`config.mk`:
```
export PLATFORM = ihp-sg13g2
export DESIGN_NAME = bus_cycle_sequencer
export DESIGN_NICKNAME = d
export VERILOG_FILES = /design/src/rtl/bus_cycle_sequencer.sv
export SDC_FILE = /design/constraint.sdc
export NUM_CORES = 1
export LEC_CHECK = 0
export BUFFER_PORTS_ARGS = -buffer_cell sg13g2_buf_4
export CAP_MARGIN = 15
export CORE_UTILIZATION = 58
export DETAILED_ROUTE_END_ITERATION = 7
export GPL_TIMING_DRIVEN = 1
export PLACE_DENSITY = 0.88
export SYNTH_ARGS = -nofsm -noshare
export SYNTH_HDL_FRONTEND = slang
export SYNTH_SLANG_ARGS = --single-unit
```
`constraint.sdc`:
```
create_clock -name clk -period 1.8 [get_ports clk]
set_clock_uncertainty 0.15 [all_clocks]
set_input_delay 0.09 -clock clk [delete_from_list [all_inputs] [get_ports clk]]
set_output_delay 0.09 -clock clk [all_outputs]
set_load 0.02 [all_outputs]
```
`src/rtl/bus_cycle_sequencer.sv`:
```
// Machine-cycle / T-state sequencer for the 8085-class core: M1 opcode fetch plus up to
// MAX_MC-1 read/write cycles, with READY wait states and HOLD/HLDA bus release.
module bus_cycle_sequencer #(
    parameter int unsigned  MAX_MC  = 5,
    parameter bit           WAIT_EN = 1'b1,
    localparam int unsigned MC_W    = $clog2(MAX_MC),
    localparam int unsigned TY_W    = 2 * (MAX_MC - 1)
) (
    input  logic            clk,
    input  logic            reset,
    input  logic            ready,
    input  logic            hold,
    input  logic            desc_lng,
    input  logic [MC_W-1:0] desc_ncyc,
    input  logic [TY_W-1:0] desc_types,
    output logic [3:0]      t_state,
    output logic [MC_W-1:0] mc_index,
    output logic            ale,
    output logic            rd_n,
    output logic            wr_n,
    output logic            io_m_n,
    output logic            s1,
    output logic            s0,
    output logic            hlda,
    output logic            fetch_strobe,
    output logic            desc_take,
    output logic            instr_done
);

    typedef enum logic [3:0] {
        TRESET = 4'd0,
        T1     = 4'd1,
        T2     = 4'd2,
        T3     = 4'd3,
        T4     = 4'd4,
        T5     = 4'd5,
        T6     = 4'd6,
        TW     = 4'd7,
        THOLD  = 4'd8
    } tstate_e;

    tstate_e         state_q, state_d;
    logic [MC_W-1:0] mc_q, mc_d;
    logic [MC_W-1:0] pend_q, pend_d;
    logic [MC_W-1:0] ncyc_q, ncyc_d;
    logic [MC_W-1:0] ncyc_clamp;
    logic [MC_W-1:0] mc_next;
    logic            lng_q, lng_d;
    logic [TY_W-1:0] types_q, types_d;
    logic            boundary;

    logic            ale_q, ale_d;
    logic            rd_n_q, rd_n_d;
    logic            wr_n_q, wr_n_d;
    logic            io_m_n_q, io_m_n_d;
    logic [1:0]      stat_q, stat_d;
    logic            hlda_q, hlda_d;
    logic            fetch_q, fetch_d;
    logic            take_q, take_d;
    logic            done_q, done_d;

    logic            m1_d;
    logic [1:0]      ty_d;
    logic            bus_ph;
    logic            addr_ph;
    logic            in_cyc;

    // Type field of machine cycle k (k >= 1); M1 has no entry in the table.
    function automatic logic [1:0] cyc_type(input logic [TY_W-1:0] ty, input logic [MC_W-1:0] k);
        logic [TY_W-1:0] sh;
        sh = (k == '0) ? '0 : (ty >> (2 * (32'(k) - 32'd1)));
        return sh[1:0];
    endfunction

    assign ncyc_clamp = (desc_ncyc > MC_W'(MAX_MC - 1)) ? MC_W'(MAX_MC - 1) : desc_ncyc;

    // Next-state: T-state walk, descriptor capture and cycle-boundary / hold handling.
    always_comb begin
        state_d  = state_q;
        mc_d     = mc_q;
        pend_d   = pend_q;
        lng_d    = lng_q;
        ncyc_d   = ncyc_q;
        types_d  = types_q;
        boundary = 1'b0;
        mc_next  = '0;

        case (state_q)
            TRESET: begin
                state_d = T1;
                mc_d    = '0;
            end
            T1:      state_d = T2;
            T2, TW:  state_d = (WAIT_EN && !ready) ? TW : T3;
            T3: begin
                if (mc_q == '0) begin
                    state_d = T4;
                end else begin
                    boundary = 1'b1;
                end
            end
            T4: begin
                lng_d   = desc_lng;
                ncyc_d  = ncyc_clamp;
                types_d = desc_types;
                if (desc_lng) begin
                    state_d = T5;
                end else begin
                    boundary = 1'b1;
                end
            end
            T5:      state_d = T6;
            T6:      boundary = 1'b1;
            THOLD: begin
                if (!hold) begin
                    state_d = T1;
                    mc_d    = pend_q;
                end
            end
            default: state_d = TRESET;
        endcase

        if (boundary) begin
            mc_next = (mc_q < ncyc_d) ? mc_q + MC_W'(1) : '0;
            if (hold) begin
                state_d = THOLD;
                pend_d  = mc_next;
            end else begin
                state_d = T1;
                mc_d    = mc_next;
            end
        end
    end

    // Output decode of the next state, so registered outputs line up with t_state.
    always_comb begin
        m1_d     = (mc_d == '0);
        ty_d     = m1_d ? 2'b00 : cyc_type(types_d, mc_d);
        bus_ph   = (state_d inside {T2, TW, T3});
        addr_ph  = (state_d inside {T1, T2, TW, T3});
        in_cyc   = (state_d inside {T1, T2, TW, T3, T4, T5, T6});

        ale_d    = (state_d == T1);
        rd_n_d   = !(bus_ph && (m1_d || !ty_d[0]));
        wr_n_d   = !(bus_ph && !m1_d && ty_d[0]);
        io_m_n_d = addr_ph && !m1_d && ty_d[1];
        stat_d   = 2'b00;
        if (in_cyc) begin
            stat_d = m1_d ? 2'b11 : (ty_d[0] ? 2'b01 : 2'b10);
        end
        hlda_d   = (state_d == THOLD);
        fetch_d  = (state_d == T3) && m1_d;
        take_d   = (state_d == T4);
        // Entering T4 the descriptor for this instruction is already on the inputs.
        done_d   = ((state_d == T4) && !desc_lng && (ncyc_clamp == '0))
                || ((state_d == T6) && lng_d && (ncyc_d == '0))
                || ((state_d == T3) && !m1_d && (mc_d == ncyc_d));
    end

    always_ff @(posedge clk) begin
        if (reset) begin
            state_q  <= TRESET;
            mc_q     <= '0;
            pend_q   <= '0;
            lng_q    <= 1'b0;
            ncyc_q   <= '0;
            types_q  <= '0;
            ale_q    <= 1'b0;
            rd_n_q   <= 1'b1;
            wr_n_q   <= 1'b1;
            io_m_n_q <= 1'b0;
            stat_q   <= 2'b00;
            hlda_q   <= 1'b0;
            fetch_q  <= 1'b0;
            take_q   <= 1'b0;
            done_q   <= 1'b0;
        end else begin
            state_q  <= state_d;
            mc_q     <= mc_d;
            pend_q   <= pend_d;
            lng_q    <= lng_d;
            ncyc_q   <= ncyc_d;
            types_q  <= types_d;
            ale_q    <= ale_d;
            rd_n_q   <= rd_n_d;
            wr_n_q   <= wr_n_d;
            io_m_n_q <= io_m_n_d;
            stat_q   <= stat_d;
            hlda_q   <= hlda_d;
            fetch_q  <= fetch_d;
            take_q   <= take_d;
            done_q   <= done_d;
        end
    end

    assign t_state      = state_q;
    assign mc_index     = mc_q;
    assign ale          = ale_q;
    assign rd_n         = rd_n_q;
    assign wr_n         = wr_n_q;
    assign io_m_n       = io_m_n_q;
    assign s1           = stat_q[1];
    assign s0           = stat_q[0];
    assign hlda         = hlda_q;
    assign fetch_strobe = fetch_q;
    assign desc_take    = take_q;
    assign instr_done   = done_q;

endmodule

```
==> results.md <==
* Wire per inst at around 23 µm
* Area occupied by registers at 1530 µm²
* Routed length on Metal3 at 3.53 mm
* Synthesized cell area at 3840 µm²
* Detail Route Metal4 WL at between 800 and 900 µm
* Cell Chain, Critical Path: dlygate4sd3_1, buf_4, nor2b_2, or3_1, a21oi_2, buf_2, nand3_1, a21o_1, a22oi_1, a21o_1
* Initial antenna violation count at 0
* Initial Util at 59.7%
* Sink Count at 31
* # diodes at 0
* CTS Buffer Depth at 2
* Port bufs at 32
* Syn Area/Cell at 14.7 µm²
* FMAX at roughly 0.57 GHz
* Setup TNS at 0 ns
* Count leader, synth: dfrbpq_1
* First-pass GRT wire length at 13.4 mm
* Die Width at 116 µm
* Fill cell count at 288
* Slew margin rel. at 87.1%
* Dominant cell type by area after synthesis: dfrbpq_1
* Reg2Reg Depth at 9
* DRT Pass-1 Iters at 4
* Multi-input logic area at 2100 µm²
* Net Sw Frac at 22.3%
* Setup Viol. Count Final at 0
* Vias in the first global route at between 2k and 2.5k
* Tap Count at 0
* Worst path required time at 1.75 ns
* Worst-Skew Late Latency at 0.22 ns
* Total power draw at about 1800 µW
* Layout area overhead at 29.0%
* Comb pwr share at 22.4%
* RSZ-0062 raised after global routing: true
* Yosys cell types at 38
* Final period util at between 90 and 100%
* Inserted Clock Buffers at 9
* Std-Cell Rows at 21
* WL Metal2 at between 4 and 5 mm
* Antenna viol nets, final at 0
* Boundary pin count at 33
* Synth warn at 1
* Fin. Hold Viols at 0
* P_sw at slightly below 400 µW
* P_int at approximately 1400 µW
* Run status: complete, no violations
* DR vias at 2332
* Dominant synthesized flop cell: dfrbpq_1
* Maximum fanout along the worst path at 7
* DP Wirelength at 6.62 mm
* P_leak at ~0.12 µW
* Post-synth top cells: dfrbpq_1, nor2_1, a21oi_1
* Sequential share of power at 58.5%
* Die Span Y at 116 µm
* # Max-Cap Violations at 0
* Clk network pwr share at 19.1%
* Die area at 13500 µm²
* Reg clk slew, reported paths at 0.03 ns
* Hold path cells at 4
* Crit path depth at 10
* Clock root buffer: buf_4
* CP endpoint kind: register
* Hold WC Path Type: primary input to register
* Area contributors post-synth: dfrbpq_1, a21oi_1, nor2_1
* WS Path Type: primary input to register
* CP arrival at 1.69 ns
* Nets at 384
* Seq/Total Area, Yosys at 39.5%
* Share of cells above drive strength 1 at 19.1%
* Pwr Density at 357 nW/µm²
* Via-per-instance ratio at 6.35
* CP Buf/Inv Count at 3
* Worst vdd ir at 3.38 mV
* Final WL at 8.50 mm
* Grt total ovfl at 0
* H-tree depth at 3
* Max layer used: Metal5
* Crit path top cell by count: a21o_1
* Core area at 6440 µm²
* CP max stage delay at ~0.37 ns
* Max-fanout violation count at 0
* Share of the synthesized area in the top cell type at 39.5%
* Global Route Usage Sum at roughly 8.9%
* CTS tree: built
* Initial DRC Count at 256
* Post-Syn Instances at 261
* Minimum clock period at between 1.5 and 2 ns
* #FFs+latches synth at 31
* Slew Limit Fails at 0
* Crit path max-delay cell type: dlygate4sd3_1
* Largest net degree at the start of global routing at 9
* Crit start category: primary input
* Slew of the pin with the lowest slew margin at between 0.3 and 0.4 ns
* GPL Wtd Cong at ~0.48
* CP delay by family, top: buffers and inverters
* Drc violations at 0
[timing repair]
action	CTS	global route
endpoints found under the setup margin	0	7
hold buffers	5	0
hold endpoints to repair	7	0
resized for setup	0	17
setup buffers	0	7
[registers in the layout, summed over array words and instances, names as in the netlist]
register,flops
fetch_strobe,1
rd_n,1
lng_q,1
mc_index,3
instr_done,1
io_m_n,1
types_q,8
ale,1
desc_take,1
t_state,4
stat_q,2
wr_n,1
ncyc_q,3
pend_q,3
[worst paths after layout]
check,startpoint,end,slack [ns]
worst max-delay path,desc_lng,rd_n,0.06
worst min-delay path,desc_types[5],types_q[5],0.03
worst min register to register,lng_q,lng_q,0.15
worst max register to register,t_state[3],rd_n,0.08
[per-layer routing]
metal,vias to the layer above,track usage (%)
Metal1,1130,-
Metal3,146,12.6
Metal4,4,0.456
Metal5,-,0
Metal2,1052,24.2
[cells in the final DEF, fill, tap and decap left out, types with 2 or more instances in the layout]
cell and n:
a21o_1 6, a21oi_1 22, a221oi_1 5, a22oi_1 6
and2_1 18, and3_1 4, and4_1 2, buf_1 32
buf_2 7, buf_4 42, dfrbpq_1 27, dfrbpq_2 4
dlygate4sd3_1 5, inv_1 17, mux2_1 7, mux2_2 3
nand2_1 19, nand2b_1 6, nand3_1 9, nand3b_1 5
nand4_1 3, nor2_1 22, nor2b_1 3, nor2b_2 3
nor3_1 15, nor3_2 2, nor4_1 4, nor4_2 2
o21ai_1 14, or2_1 2, or3_1 3, or4_1 5
tiehi 31, xnor2_1 4
[worst reg2reg max path: stages, from the launching register on]
cell	delay, ns
dfrbpq_2	0.21
buf_2	0.10
nor2b_2	0.07
buf_2	0.11
a21oi_1	0.09
and4_1	0.13
or4_1	0.25
and2_1	0.11
or4_1	0.24
a21o_1	0.13
[cell families (layout without fill, tap and decap cells)]
logic type | Yosys count | after routing | share of synthesized area (%)
other cells | 1 | 31 | 0.189
flops | 31 | 31 | 39.5
buf+inv | 28 | 104 | 6.23
mux | 10 | 10 | 4.86
simple gates | 131 | 131 | 32.5
xor+xnor | 5 | 5 | 1.89
compound gates | 55 | 55 | 14.8
[power groups by stage]
stage / Clock (µW) / Combinational, µW / Sequential, µW
finish: 338 / 396 / 1030
global route: 380 / 434 / 1040
CTS: 348 / 383 / 1030
detailed placement: 0 / 372 / 1040
global placement: 0 / 368 / 1040
floorplan: 0 / 221 / 1060
[cell type report]
class | count | share of cell area [%]
Inverter | 16 | 1.76
Timing Repair Buffer | 78 | 17.8
Clock buffer | 9 | 2.64
Tie cell | 31 | 4.54
Sequential cell | 31 | 30.8
Clock inverter | 1 | 0.110
Multi-Input combinational cell | 201 | 42.4
[metrics by stage]
step	setup slack, ns	hold slack (ns)	area (µm²)	std cells	utilization (%)
2_1_floorplan	0.0773	0.0458	4060	291	-
3_3_place_gp	0.0735	0.0939	4630	345	71.9
3_5_place_dp	0.0246	0.101	4630	345	71.9
4_1_cts	0.00889	0.0170	4840	360	75.2
5_1_grt	-0.0270	0.00823	4960	367	77.0
6_report	0.0572	0.0279	4960	367	77.0
No activity file was read; power rests on OpenSTA's default activity.
